==> src/rtl/tb_pkg.sv <==
// Definitions shared by the result monitor and the stimulus driver: FSM one-hot encodings
// and the delay code that means "latency not measured yet". Declarations only, no logic.
package tb_pkg;

   typedef enum logic [3:0] {
      ST_IDLE = 4'b0001,
      ST_ARM  = 4'b0010,
      ST_RUN  = 4'b0100,
      ST_DONE = 4'b1000
   } mon_state_t;

   localparam int unsigned DELAY_CODE_K = 4;
   localparam logic [DELAY_CODE_K-1:0] CODE_NOT_MEASURED = '1;

   // All-ones code for an arbitrary code width k.
   function automatic logic [31:0] not_measured_code(input int unsigned k);
      return (32'd1 << k) - 32'd1;
   endfunction

endpackage

==> src/rtl/exp_delay_line.sv <==
// Golden-sum delay line with a valid tag per stage; stage 0 loads one cycle after the operands,
// tap read at sel is combinational. Shifts every cycle, never stalls.
module exp_delay_line #(
   parameter int WIDTH = 32,
   parameter int DEPTH = 16,
   localparam int SW = (DEPTH > 1) ? $clog2(DEPTH) : 1
) (
   input  logic             clk_dut,
   input  logic             reset_n,
   input  logic [WIDTH-1:0] delayed_a,
   input  logic [WIDTH-1:0] delayed_b,
   input  logic [SW-1:0]    sel,
   output logic [WIDTH-1:0] tap_dat,
   output logic             tap_vld
);

   logic [WIDTH-1:0] exp_dat [DEPTH];
   logic [DEPTH-1:0] exp_vld;
   logic             tag;

   // An all-zero operand pair is the driver's marker vector and must never be compared.
   assign tag = (delayed_a != '0) || (delayed_b != '0);

   always_ff @(posedge clk_dut) begin
      exp_dat[0] <= delayed_a + delayed_b;
      for (int n = 1; n < DEPTH; n++) begin
         exp_dat[n] <= exp_dat[n-1];
      end
   end

   always_ff @(posedge clk_dut or negedge reset_n) begin
      if (!reset_n) begin
         exp_vld <= '0;
      end else begin
         exp_vld[0] <= tag;
         for (int n = 1; n < DEPTH; n++) begin
            exp_vld[n] <= exp_vld[n-1];
         end
      end
   end

   assign tap_dat = exp_dat[sel];
   assign tap_vld = exp_vld[sel];

endmodule

==> src/rtl/monitor.sv <==
// Compares DUT results against a latency-matched golden sum; all outputs registered, no backpressure.
// Option MONITOR_STOP_ON_ERR_EN: end the run on the cycle after the first mismatch.
module monitor
   import tb_pkg::*;
#(
   parameter int WIDTH   = 32,
   parameter int K       = 4,
   parameter int DEPTH   = 2**K,
   parameter int OFFSET  = 2,
   parameter int N_TESTS = 1000
) (
   input  logic             clk_dut,
   input  logic             reset_n,
   input  logic [WIDTH-1:0] i_delayed_a,
   input  logic [WIDTH-1:0] i_delayed_b,
   input  logic [WIDTH-1:0] i_dut_out,
   input  logic [WIDTH-1:0] i_dut_delay,
   output logic [31:0]      o_test_count,
   output logic [31:0]      o_err_count,
   output logic             o_done,
   output logic             o_pass,
   output logic [WIDTH-1:0] o_first_err
);

   localparam int          SW        = (DEPTH > 1) ? $clog2(DEPTH) : 1;
   localparam int          AW        = $clog2(DEPTH + 1);
   localparam logic [31:0] SAT       = '1;
   localparam logic [31:0] N_TESTS_W = 32'(N_TESTS);

   mon_state_t       state;
   logic [SW-1:0]    sel;
   logic [SW-1:0]    sel_calc;
   logic [AW-1:0]    arm_cnt;
   logic [K-1:0]     code;
   logic             code_valid;
   int               sel_int;
   logic [WIDTH-1:0] tap_dat;
   logic             tap_vld;
   logic             compare;
   logic             mismatch;
   logic [31:0]      test_next;

   assign code       = i_dut_delay[K-1:0];
   assign code_valid = 32'(code) != not_measured_code(K);

   if (WIDTH > K) begin : g_unused
      logic unused_delay_hi;
      assign unused_delay_hi = ^i_dut_delay[WIDTH-1:K];
   end

   // Stage n holds the sum of operands seen n+1 cycles ago, and the operands already
   // lag the driver by OFFSET, so a latency of code cycles lands on stage code-OFFSET-1.
   always_comb begin
      sel_int = int'({1'b0, code}) - OFFSET - 1;
      if (sel_int < 0) begin
         sel_int = 0;
      end else if (sel_int > DEPTH - 1) begin
         sel_int = DEPTH - 1;
      end
      sel_calc = sel_int[SW-1:0];
   end

   exp_delay_line #(
      .WIDTH (WIDTH),
      .DEPTH (DEPTH)
   ) u_exp (
      .clk_dut   (clk_dut),
      .reset_n   (reset_n),
      .delayed_a (i_delayed_a),
      .delayed_b (i_delayed_b),
      .sel       (sel),
      .tap_dat   (tap_dat),
      .tap_vld   (tap_vld)
   );

   assign compare   = (state == ST_RUN) && tap_vld;
   assign mismatch  = compare && (i_dut_out != tap_dat);
   assign test_next = (o_test_count == SAT) ? SAT : o_test_count + 32'd1;

   always_ff @(posedge clk_dut or negedge reset_n) begin
      if (!reset_n) begin
         state        <= ST_IDLE;
         sel          <= '0;
         arm_cnt      <= '0;
         o_test_count <= '0;
         o_err_count  <= '0;
         o_first_err  <= '0;
         o_done       <= 1'b0;
         o_pass       <= 1'b0;
      end else begin
         o_done <= (state == ST_DONE);
         o_pass <= (state == ST_DONE) && (o_err_count == '0);
         case (state)
            ST_IDLE: begin
               if (code_valid) begin
                  sel     <= sel_calc;
                  arm_cnt <= '0;
                  state   <= ST_ARM;
               end
            end
            ST_ARM: begin
               // Warm-up long enough for every tap to hold a post-reset value.
               if (arm_cnt == AW'(DEPTH - 1)) begin
                  state <= ST_RUN;
               end else begin
                  arm_cnt <= arm_cnt + 1'b1;
               end
            end
            ST_RUN: begin
               if (compare) begin
                  o_test_count <= test_next;
                  if (mismatch) begin
                     if (o_err_count == '0) begin
                        o_first_err <= i_dut_out;
                     end
                     if (o_err_count != SAT) begin
                        o_err_count <= o_err_count + 32'd1;
                     end
                  end
                  if (test_next == N_TESTS_W) begin
                     state <= ST_DONE;
                  end
`ifdef MONITOR_STOP_ON_ERR_EN
                  if (mismatch) begin
                     state <= ST_DONE;
                  end
`endif
               end
            end
            ST_DONE: state <= ST_DONE;
            default: state <= ST_IDLE;
         endcase
      end
   end

endmodule

==> config.mk <==
export PLATFORM = asap7
export DESIGN_NAME = monitor
export DESIGN_NICKNAME = d
export VERILOG_FILES = /design/src/rtl/tb_pkg.sv /design/src/rtl/exp_delay_line.sv /design/src/rtl/monitor.sv
export SDC_FILE = /design/constraint.sdc
export NUM_CORES = 1
export LEC_CHECK = 0
export BUFFER_PORTS_ARGS = -buffer_cell BUFx2_ASAP7_75t_R
export CAP_MARGIN = 20
export CORE_MARGIN = 1
export CORE_UTILIZATION = 65
export CORNER = WC
export DETAILED_ROUTE_END_ITERATION = 8
export GPL_TIMING_DRIVEN = 1
export HOLD_SLACK_MARGIN = 6.0
export PLACE_DENSITY = 0.87
export SETUP_SLACK_MARGIN = 5.0
export SLEW_MARGIN = 20
export SYNTH_ARGS = -nofsm -noshare
export SYNTH_HDL_FRONTEND = slang
export SYNTH_SLANG_ARGS = --single-unit
==> constraint.sdc <==
# times in ps, capacitances in fF
create_clock -name clk_dut -period 2160 [get_ports clk_dut]
set_input_delay 216 -clock clk_dut [delete_from_list [all_inputs] [get_ports clk_dut]]
set_output_delay 216 -clock clk_dut [all_outputs]
set_load 0.5 [all_outputs]
# Word level (Yosys, flattened, before mapping)
# Memory sizes are Yosys's and may differ from the RTL's.
# Index checks and enable logic that the tools add are counted.
classes:
  reduce_logical: 14
  order_cmp: 3
  eq_ne: 15
  mux: 13
  n_addsub: 6
op_table:
  columns: ["op", "n"]
  rows:
  - ["$add A32 B1 Y32 const B", 2]
  - ["$reduce_bool A32 Y1", 2]
  - ["$add A32 B32 Y32", 1]
  - ["$eq A32 B10 Y1 const B", 1]
  - ["$eq A32 B32 Y1 const B", 1]
  - ["$logic_not A32 Y1", 1]
  - ["$mux W32", 1]
  - ["$ne A32 B32 Y1", 1]
  - ["$ne A32 B32 Y1 const B", 1]
  - ["$mux W4", 6]
  - ["$pmux W4 S4", 1]
  - ["$reduce_and A4 Y1", 3]
  - ["$mux W5", 2]
  - ["$pmux W5 S2", 1]
  - ["$ne A2 B2 Y1 const B", 4]
  - ["$gt A6 B5 Y1 const B", 1]
  - ["$lt A6 B1 Y1 const B", 1]
  - ["$sub A5 B2 Y6 const B", 1]
  - ["$add A5 B1 Y5 const B", 1]
  - ["$eq A5 B4 Y1 const B", 1]
  - ["$lt A4 B5 Y1 const B", 1]
  - ["$sub A4 B2 Y5 const B", 1]
  - ["$bmux W1 S4", 1]
  - ["$eq A4 B1 Y1 const B", 1]
  - ["11 further kinds", 14]
totals:
  memories: 1
  inputBits: 130
  ff_bits: 127
  ramBits: 512
memory_table:
  columns: ["memory", "words", "width", "read_ports", "rd_ports_with_merged_regs", "write_ports", "line", "rtl"]
  rows:
  - ["u_exp.exp_dat", 16, 32, 16, 0, 16, "exp_delay_line.sv:17", "logic [WIDTH-1:0] exp_dat [DEPTH];"]

# Logic depth before layout (Yosys ltp)
# Gate-level depths: netlist of the first run.
logic_depth:
  ltp_word: 6
  ltp_mapped: 17
  mapped_depth_nobuf: 13

# Cells and area by module
# A second synthesis of the first run with hierarchy kept.
unflattened:
  hier_cells: 2864
  hier_area_um2: 387.595
by_module_without_submodules:
  columns: ["mod", "instances", "seq_area_each_um2", "cells_per_inst", "area_each_um2"]
  rows:
  - ["exp_delay_line", 1, 155.364, 2194, 293.947]
  - ["monitor", 1, 42.078, 670, 93.647]

# Least setup slack after synthesis of the first run
# OpenSTA, ideal clock, no wires.
synth_path:
  kind: "reg2reg"
  from: "reg o_test_count[2]"
  to: "reg state[3]"
  stages_incl_launch_ff: 13
  arrival_ps: 826.0
  setup_time_ps: 33.3
  n_path_buf: 1
  period_less_slack_ps: 859.2
  slack_ps: 1300.8
  path_cell_list: "DFFASRHQNx1 -> OR5x1 -> OR4x1 -> OR4x1 -> OR4x1 -> OR3x1 -> XNOR2x2 -> AND4x1 -> AND5x1 -> AND4x1 -> AND3x1 -> OA211x2 -> BUFx2"
synth_between:
  elab_chain_cells: 5
synth_lines:
  columns: ["element", "line", "rtl"]
  rows:
  - ["start: declaration", "monitor.sv:18", "output logic [31:0] o_test_count,"]
  - ["start signal: assignment", "monitor.sv:111", "o_test_count <= test_next;"]
  - ["$add A32 B1 Y32 or $eq A32 B32 Y1 (tied branches)", "monitor.sv:78", "assign test_next = (o_test_count == SAT) ? SAT : o_test_count + 32'd1;"]
  - ["$mux W32 *", "monitor.sv:78", null]
  - ["$eq A32 B10 Y1 *", "monitor.sv:120", "if (test_next == N_TESTS_W) begin"]
  - ["$ne A2 B1 Y1 (no source line) *", null, null]
  - ["$reduce_and A4 Y1 (no source line) *", null, null]
  - ["end signal: assignment", "monitor.sv:82", "state <= ST_IDLE;"]
  - ["end signal: assignment", "monitor.sv:121", "state <= ST_DONE;"]
  - ["end signal: assignment", "monitor.sv:130", "ST_DONE: state <= ST_DONE;"]
  - ["end: declaration", "monitor.sv:30", "mon_state_t state;"]
# Mark *: on every way between the ends. The rest lies on a longest branch, timed or not.
# A chain may end at the register's enable or synchronous reset.

# Final worst setup path of the first run
layout_path:
  from: "reg sel[0]"
  to: "reg o_first_err[0]"
layout_between:
  elab_chain_cells: 5
layout_lines:
  columns: ["element", "line", "rtl"]
  rows:
  - ["start: declaration", "monitor.sv:31", "logic [SW-1:0] sel;"]
  - ["start signal: assignment", "monitor.sv:96", "sel <= sel_calc;"]
  - ["branches (longest 4 deep; another with $mem_v2 Z16 W32)", null, null]
  - ["$reduce_and A4 Y1 (no source line) *", null, null]
  - ["end signal: assignment", "monitor.sv:114", "o_first_err <= i_dut_out;"]
  - ["end: declaration", "monitor.sv:22", "output logic [WIDTH-1:0] o_first_err"]
# Every way passes the cells marked *. The select of a mux whose other input is x is not followed.

==> results of run 1 <==
==> worst register-to-register path, stage delays in order, from the launching register on <==
cell and delay, ps:
DFFASRHQNx1 178, BUFx5 150, BUFx6f 120, BUFx24 57, BUFx16f 69, NAND2x1 25, OA211x2 54, OR3x1 48
AND3x1 34, OR3x1 47, AO22x1 55, OR5x1 80, OR4x1 87, AND3x1 42, BUFx5 85, NAND2x1 65
OA21x2 38
==> power by group <==
group / leakage (uW) / switching (uW) / internal [uW]
Combinational: 2.18 / 170 / 180
Clock: 0.270 / 90.1 / 92.3
Sequential: 1.94 / 32.7 / 351
==> sequential cells by signal, summed over array words and instances (netlist names) <==
register and flops:
u_exp.exp_dat 512, o_err_count 32, o_first_err 32, o_test_count 32, u_exp.exp_vld 16, arm_cnt 5, sel 4, state 4
o_done 1, o_pass 1
==> metrics by stage <==
stage | area (um^2) | std cells | utilization (%)
global route | 414 | 3279 | 71.4
CTS | 412 | 3269 | 71.0
global placement | 398 | 3209 | 68.6
finish | 414 | 3279 | 71.4
floorplan | 386 | 2952 | -
detailed placement | 398 | 3211 | 68.7
==> how the worst max path moves through the flow <==
stage | start | endpoint | slack, ps | cells after the start
after floorplan | o_test_count[2]$_DFFE_PN0P_ | state[3]$_DFFE_PN0P_ | 1301 | 12
after global routing | sel[0]$_DFFE_PN0P_ | o_first_err[0]$_DFFE_PN0P_ | 872 | 16
after global placement | sel[2]$_DFFE_PN0P_ | o_first_err[0]$_DFFE_PN0P_ | 953 | 14
after detailed placement | sel[0]$_DFFE_PN0P_ | o_first_err[0]$_DFFE_PN0P_ | 954 | 14
after CTS | sel[0]$_DFFE_PN0P_ | o_first_err[0]$_DFFE_PN0P_ | 946 | 14
final | sel[0]$_DFFE_PN0P_ | o_first_err[0]$_DFFE_PN0P_ | 893 | 16
==> cell families after synthesis <==
group           count (synthesis)  synth area share, %
buf+inv                       803                 10.3
fa+ha+maj                      36                 1.26
xor+xnor                      104                 4.42
other cells                     1               0.0115
flops                         639                 51.8
compound gates                467                 13.9
simple gates                  776                 18.2
==> final cells by class <==
type                    count  share of cell area, %
tie cells                 127                   1.34
repair buffers            225                   4.65
multi-input cells        1383                   34.8
clock buffers              45                   2.84
flip-flops and latches    639                   47.6
inverters                 669                   7.08
clock inverters            13                  0.387
well taps                 178                   1.25
==> layer usage <==
metal / vias up / share of wire, % / track usage (%)
M7: - / 0 / 0
M6: 0 / 0 / 0
M5: 0 / 2.2 / 1.85
M4: 136 / 11 / 2.30
M3: 1435 / 51 / 24.5
M2: 13000 / 36 / 26.2
M1: 9315 / - / -
==> cells in the final DEF (no fill, tap or decap), types with 40 or more instances in the layout <==
| cell | instances |
|---|---|
| TIEHIx1 | 127 |
| DFFASRHQNx1 | 127 |
| DFFHQNx1 | 512 |
| XNOR2x2 | 52 |
| AND2x2 | 50 |
| AND3x1 | 104 |
| BUFx2 | 206 |
| XOR2x2 | 41 |
| INVx1 | 667 |
| OR3x1 | 183 |
| AO21x1 | 65 |
| OA211x2 | 274 |
| NOR2x1 | 72 |
| OAI21x1 | 40 |
| NAND2x1 | 279 |
==> impl_metrics.csv, run 1 <==
group,metric,value,unit
run_status,run_status,"completed",
global_routing,global_route.usage.total,11.3,%
clock_tree,post_cts_hold_buffer_count,0,
global_routing,global_route_wire_length_before_repair,10500,um
synthesis,synth_seq_area_share,51.8,%
synthesis,yosys-top-cells-count,"INVx1, DFFHQNx1, NAND2x1",
synthesis,asyncSetResetFlopFracSynth,19.9,%
run,timing.max_cap.violations,0,
die,die-height,26.2,um
finish,sequential_cell_area,197,um^2
synthesis,yosysWarningCount,1,
die,initial_core_util,65.7,%
route,remaining_drc_errors,0,
sta,final-max-slew-violation-count,0,
synthesis,yosys.cell_count.top_type,"INVx1",
sta,layout_worst_path_cycle_share,58.6,%
global_routing,grt-ovfl-total,0,
critical_path,timing.critical_path.from_type,"register",
critical_path,critPathArrivalTime,1386,ps
global_routing,vias_in_the_first_global_route,22400,
route,avgRoutedWirePerCell,2.00,um
critical_path,path_buf_inv,5,
die,dieArea,687,um^2
route,route.vias.total,23900,
sta,layout_setup_ws,893,ps
clock_tree,clk_pin_slew,28,ps
clock_tree,htree_depth,1,
synthesis,synth_top_area_cell,"DFFHQNx1",
placed_design,port_buffers,199,
sta,hold-worst-slack,47.8,ps
critical_path,critical_path.max_stage_delay,178,ps
clock_tree,tritoncts.num_buffers,31,
worst_hold_path,worstHoldPathType,"reg2reg",
clock_tree,clockRootBuffer,"BUFx8",
route,route.antenna.remaining_nets,0,
route,drt_first_pass_iters,4,
critical_path,slowest_stage_cell_on_the_critical_path,"DFFASRHQNx1",
sta,fin_setup_tns,0,ps
synthesis,synth.ff_latch_count,639,
synthesis,synth.area.top_cells,"DFFHQNx1, DFFASRHQNx1, OA211x2, INVx1, NAND2x1",
critical_path,setup.worst_path.class,"reg2reg",
synthesis,synth_top_area_share,39.2,%
die,die_x,26.2,um
sta,fin_worst_skew,20.6,ps
power_and_ir_drop,ir_drop,1130,uV
worst_hold_path,min_path_cells,1,
sta,worst_slew_margin_rel,20.5,%
power_and_ir_drop,power.density,2220,nW/um^2
route,m2_length,2350,um
worst_hold_path,min_to,"u_exp.exp_dat[2][12]$_DFF_P_",
placed_design,place_hpwl,4550,um
placed_design,routabilityCongestion,0.609,
critical_path,timing.rr.start,"sel[0]$_DFFE_PN0P_",
critical_path,endpoint_kind,"register",
finish,multi_input_comb_area,144,um^2
critical_path,crit_family,"buffers and inverters",
route,m3_wirelength,3360,um
clock_tree,ctsLongestPathBuffers,3,
clock_tree,numClockSinks,639,
sta,setup_violations,0,
clock_tree,postCtsSetupRepairBufs,0,
global_routing,grt_start_max_net_pins,112,
power_and_ir_drop,totalPowerFinal,921,uW
sta,grt_setup_unrepaired,"false",
die,pin_count,228,
placed_design,place_ws,954,ps
worst_hold_path,worstHoldStart,"u_exp.exp_dat[1][12]$_DFF_P_",
critical_path,worstPathMaxFanout,82,
synthesis,synth_cell_types,39,
finish,area_delta_synth_final,8.80,%
finish,drive_above_1_share,25.5,%
critical_path,timing.critical_path.required,2279,ps
clock_tree,insertion_delay,153,ps
route,vias_per_cell,7.29,
finish,fillCellCount,2587,
finish,antenna_cells_inserted,0,
sta,final-hold-violation-count,0,
route,final_wl,6570,um
route,drt-initial-drc-count,760,
critical_path,r2r.worst_path.cells,16,
clock_tree,number_of_cells_upsized_or_downsized_after_cts,0,
critical_path,critical_path.cell_chain,"BUFx5 > BUFx6f > BUFx24 > BUFx16f > NAND2x1 > OA211x2 > OR3x1 > AND3x1 > OR3x1 > AO22x1 > OR5x1 > OR4x1 > AND3x1 > BUFx5 > NAND2x1 > OA21x2",
critical_path,r2r_end,"o_first_err[0]$_DFFE_PN0P_",
route,m4RoutedLength,715,um
power_and_ir_drop,p_leak,4.39,uW
critical_path,reg2reg_slack,893,ps
finish,final_net_count,3207,
synthesis,ys_dominant_reg_cell,"DFFHQNx1",
synthesis,postSynthAreaPerCell,0.135,um^2
synthesis,syn-instance-count,2826,
synthesis,netlist_area,381,um^2
die,placeableCoreArea,580,um^2
clock_tree,cts_tree,"done",
sta,worst_pin_slew,255,ps
sta,period_minus_slack,1267,ps
sta,maxClockFrequency,789,MHz
die,fp-row-count,89,
(Power assumes the default switching activity.)
==> inputs of run 2 (changes only) <==
Settings changed: CORE_UTILIZATION 65 to 54, PLACE_DENSITY 0.87 to 0.78.
Clock period 2160 ps to 1025 ps, I/O delays scaled along.
==> impl_metrics.csv, run 2 (synthesis results as in run 1) <==
group,metric,value,unit
clock_tree,ctsLongestPathBuffers,3,
sta,maxClockFrequency,1070,MHz
critical_path,setup.worst_path.class,"reg2reg",
sta,setup_violations,0,
finish,stdcell_count,3398,
placed_design,port_buffers,199,
finish,registers.top_by_ff_count,"u_exp.exp_dat",
critical_path,timing.critical_path.from_type,"register",
global_routing,grt-ovfl-total,0,
power_and_ir_drop,power.density,4700,nW/um^2
global_routing,grt_util_m3,20.8,%
run_status,run_status,"completed",
critical_path,critPathArrivalTime,1029,ps
die,pin_count,228,
sta,worst_pin_slew,231,ps
finish,final_common_cell,"INVx1",
die,die_x,28.6,um
clock_tree,cts_tree,"done",
die,placeableCoreArea,702,um^2
route,remaining_drc_errors,0,
sta,final-max-slew-violation-count,0,
finish,commonest_cells_after_routing_fill_and_taps_aside,"INVx1, DFFHQNx1, NAND2x1",
clock_tree,insertion_delay,136,ps
worst_hold_path,worstHoldPathType,"in2async",
global_routing,grt.m4_usage,2.44,%
global_routing,vias_in_the_first_global_route,22600,
die,dieArea,816,um^2
sta,worst_slew_margin_rel,27.7,%
clock_tree,htree_depth,2,
clock_tree,clockRootBuffer,"BUFx8",
sta,layout_worst_path_cycle_share,90.9,%
sta,hold-worst-slack,9.39,ps
global_routing,grt-busiest-layer,"M2",
critical_path,timing.critical_path.required,1122,ps
route,final_wl,6800,um
route,drt-initial-drc-count,609,
clock_tree,tritoncts.num_buffers,36,
run,timing.max_cap.violations,0,
sta,final-hold-violation-count,0,
sta,fin_setup_tns,0,ps
route,vias_per_cell,7.08,
placed_design,routabilityCongestion,0.561,
global_routing,global_route.usage.total,9.84,%
critical_path,worstPathMaxFanout,72,
route,route.antenna.remaining_nets,0,
critical_path,r2r_end,"o_first_err[0]$_DFFE_PN0P_",
power_and_ir_drop,p_leak,4.48,uW
placed_design,place_hpwl,4780,um
global_routing,global_route_wire_length_before_repair,10900,um
global_routing,grt_start_max_net_pins,111,
die,initial_core_util,54.3,%
placed_design,dpl.cell_count,3295,
global_routing,grt_use_m2,23.2,%
route,drt_first_pass_iters,4,
finish,area_delta_synth_final,10.9,%
critical_path,r2r.worst_path.cells,14,
critical_path,endpoint_kind,"register",
route,m3_wirelength,3430,um
route,m2_length,2570,um
critical_path,timing.rr.start,"sel[0]$_DFFE_PN0P_",
finish,largest_register_ffs,512,
finish,drive_above_1_share,26.7,%
critical_path,reg2reg_slack,93,ps
finish,antenna_cells_inserted,0,
sta,grt_setup_unrepaired,"false",
power_and_ir_drop,ir_drop,2460,uV
sta,fin_worst_skew,14.9,ps
route,m4RoutedLength,679,um
route,route.vias.total,24100,
sta,period_minus_slack,932,ps
die,die-height,28.6,um
route,avgRoutedWirePerCell,2.00,um
finish,final_net_count,3255,
clock_tree,clk_pin_slew,24,ps
clock_tree,numClockSinks,639,
die,fp-row-count,98,
[run 2: cell types whose count changed in the layout (fill, tap and decap cells not counted), moves of 2 or more]
cell	previous run	this run
INVx3	9	6
BUFx2	206	245
BUFx5	8	6
BUFx6f	4	11
BUFx4f	5	3
CKINVDCx8	0	2
BUFx3	0	3
INVx4	0	2
BUFx8	3	5
[run 2: report_power, final]
| part | leakage (uW) | total [uW] | switching, uW | internal [uW] |
|---|---|---|---|---|
| clock network | 0.340 | 445 | 207 | 237 |
| logic | 2.20 | 732 | 360 | 370 |
| registers | 1.94 | 809 | 67.3 | 740 |
| total | 4.48 | 1990 | 634 | 1350 |
[run 2: metal layers]
layer / vias up / share of wire (%)
M5: 0 / 1.7
M4: 123 / 10
M1: 9412 / -
M2: 13300 / 38
M3: 1251 / 51
M6: 0 / 0
M7: - / 0
[run 2: how the worst max path moves through the flow]
| stage | cells after the start | slack [ps] | start | endpoint |
|---|---|---|---|---|
| after CTS | 12 | 99 | sel[2]$_DFFE_PN0P_ | o_first_err[0]$_DFFE_PN0P_ |
| after global placement | 12 | 117 | sel[2]$_DFFE_PN0P_ | o_first_err[0]$_DFFE_PN0P_ |
| after floorplan | 12 | 166 | o_test_count[2]$_DFFE_PN0P_ | state[3]$_DFFE_PN0P_ |
| final | 14 | 93 | sel[0]$_DFFE_PN0P_ | o_first_err[0]$_DFFE_PN0P_ |
| after global routing | 14 | 76 | sel[0]$_DFFE_PN0P_ | o_first_err[0]$_DFFE_PN0P_ |
| after detailed placement | 12 | 113 | sel[2]$_DFFE_PN0P_ | o_first_err[0]$_DFFE_PN0P_ |
[run 2: worst max-delay path: stages, from the launching register on]
cell	delay (ps)
DFFASRHQNx1	99
BUFx6f	56
BUFx6f	90
NAND2x1	29
OA211x2	60
OR3x1	47
AND3x1	35
OR3x1	46
AO22x1	39
OR5x1	74
OR4x1	89
AND3x1	48
BUFx6f	51
NAND2x1	35
OA21x2	37
[run 2: cell type report]
class,instances,area (um^2)
clock buffers,50,14.1
clock inverters,16,3.24
fillers,3363,279
inverters,669,29.3
multi-input cells,1383,144
flip-flops and latches,639,197
well taps,246,7.17
tie cells,127,5.55
repair buffers,268,21.2
[run 2: repair_timing]
| item | in CTS | in global routing |
|---|---|---|
| gates resized for setup | 0 | 0 |
| setup buffers | 0 | 0 |
| hold buffers | 29 | 4 |
| endpoints found under the hold margin | 29 | 3 |
[run 2: metrics by stage]
| stage | area [um^2] | setup slack [ps] | utilization, % | power [uW] |
|---|---|---|---|---|
| after floorplan | 386 | 166 | - | 1450 |
| after global placement | 402 | 117 | 57.2 | 1530 |
| after detailed placement | 402 | 113 | 57.2 | 1550 |
| after CTS | 421 | 99.1 | 60.0 | 1980 |
| after global routing | 422 | 76.5 | 60.2 | 2050 |
| final | 422 | 93.2 | 60.2 | 1990 |
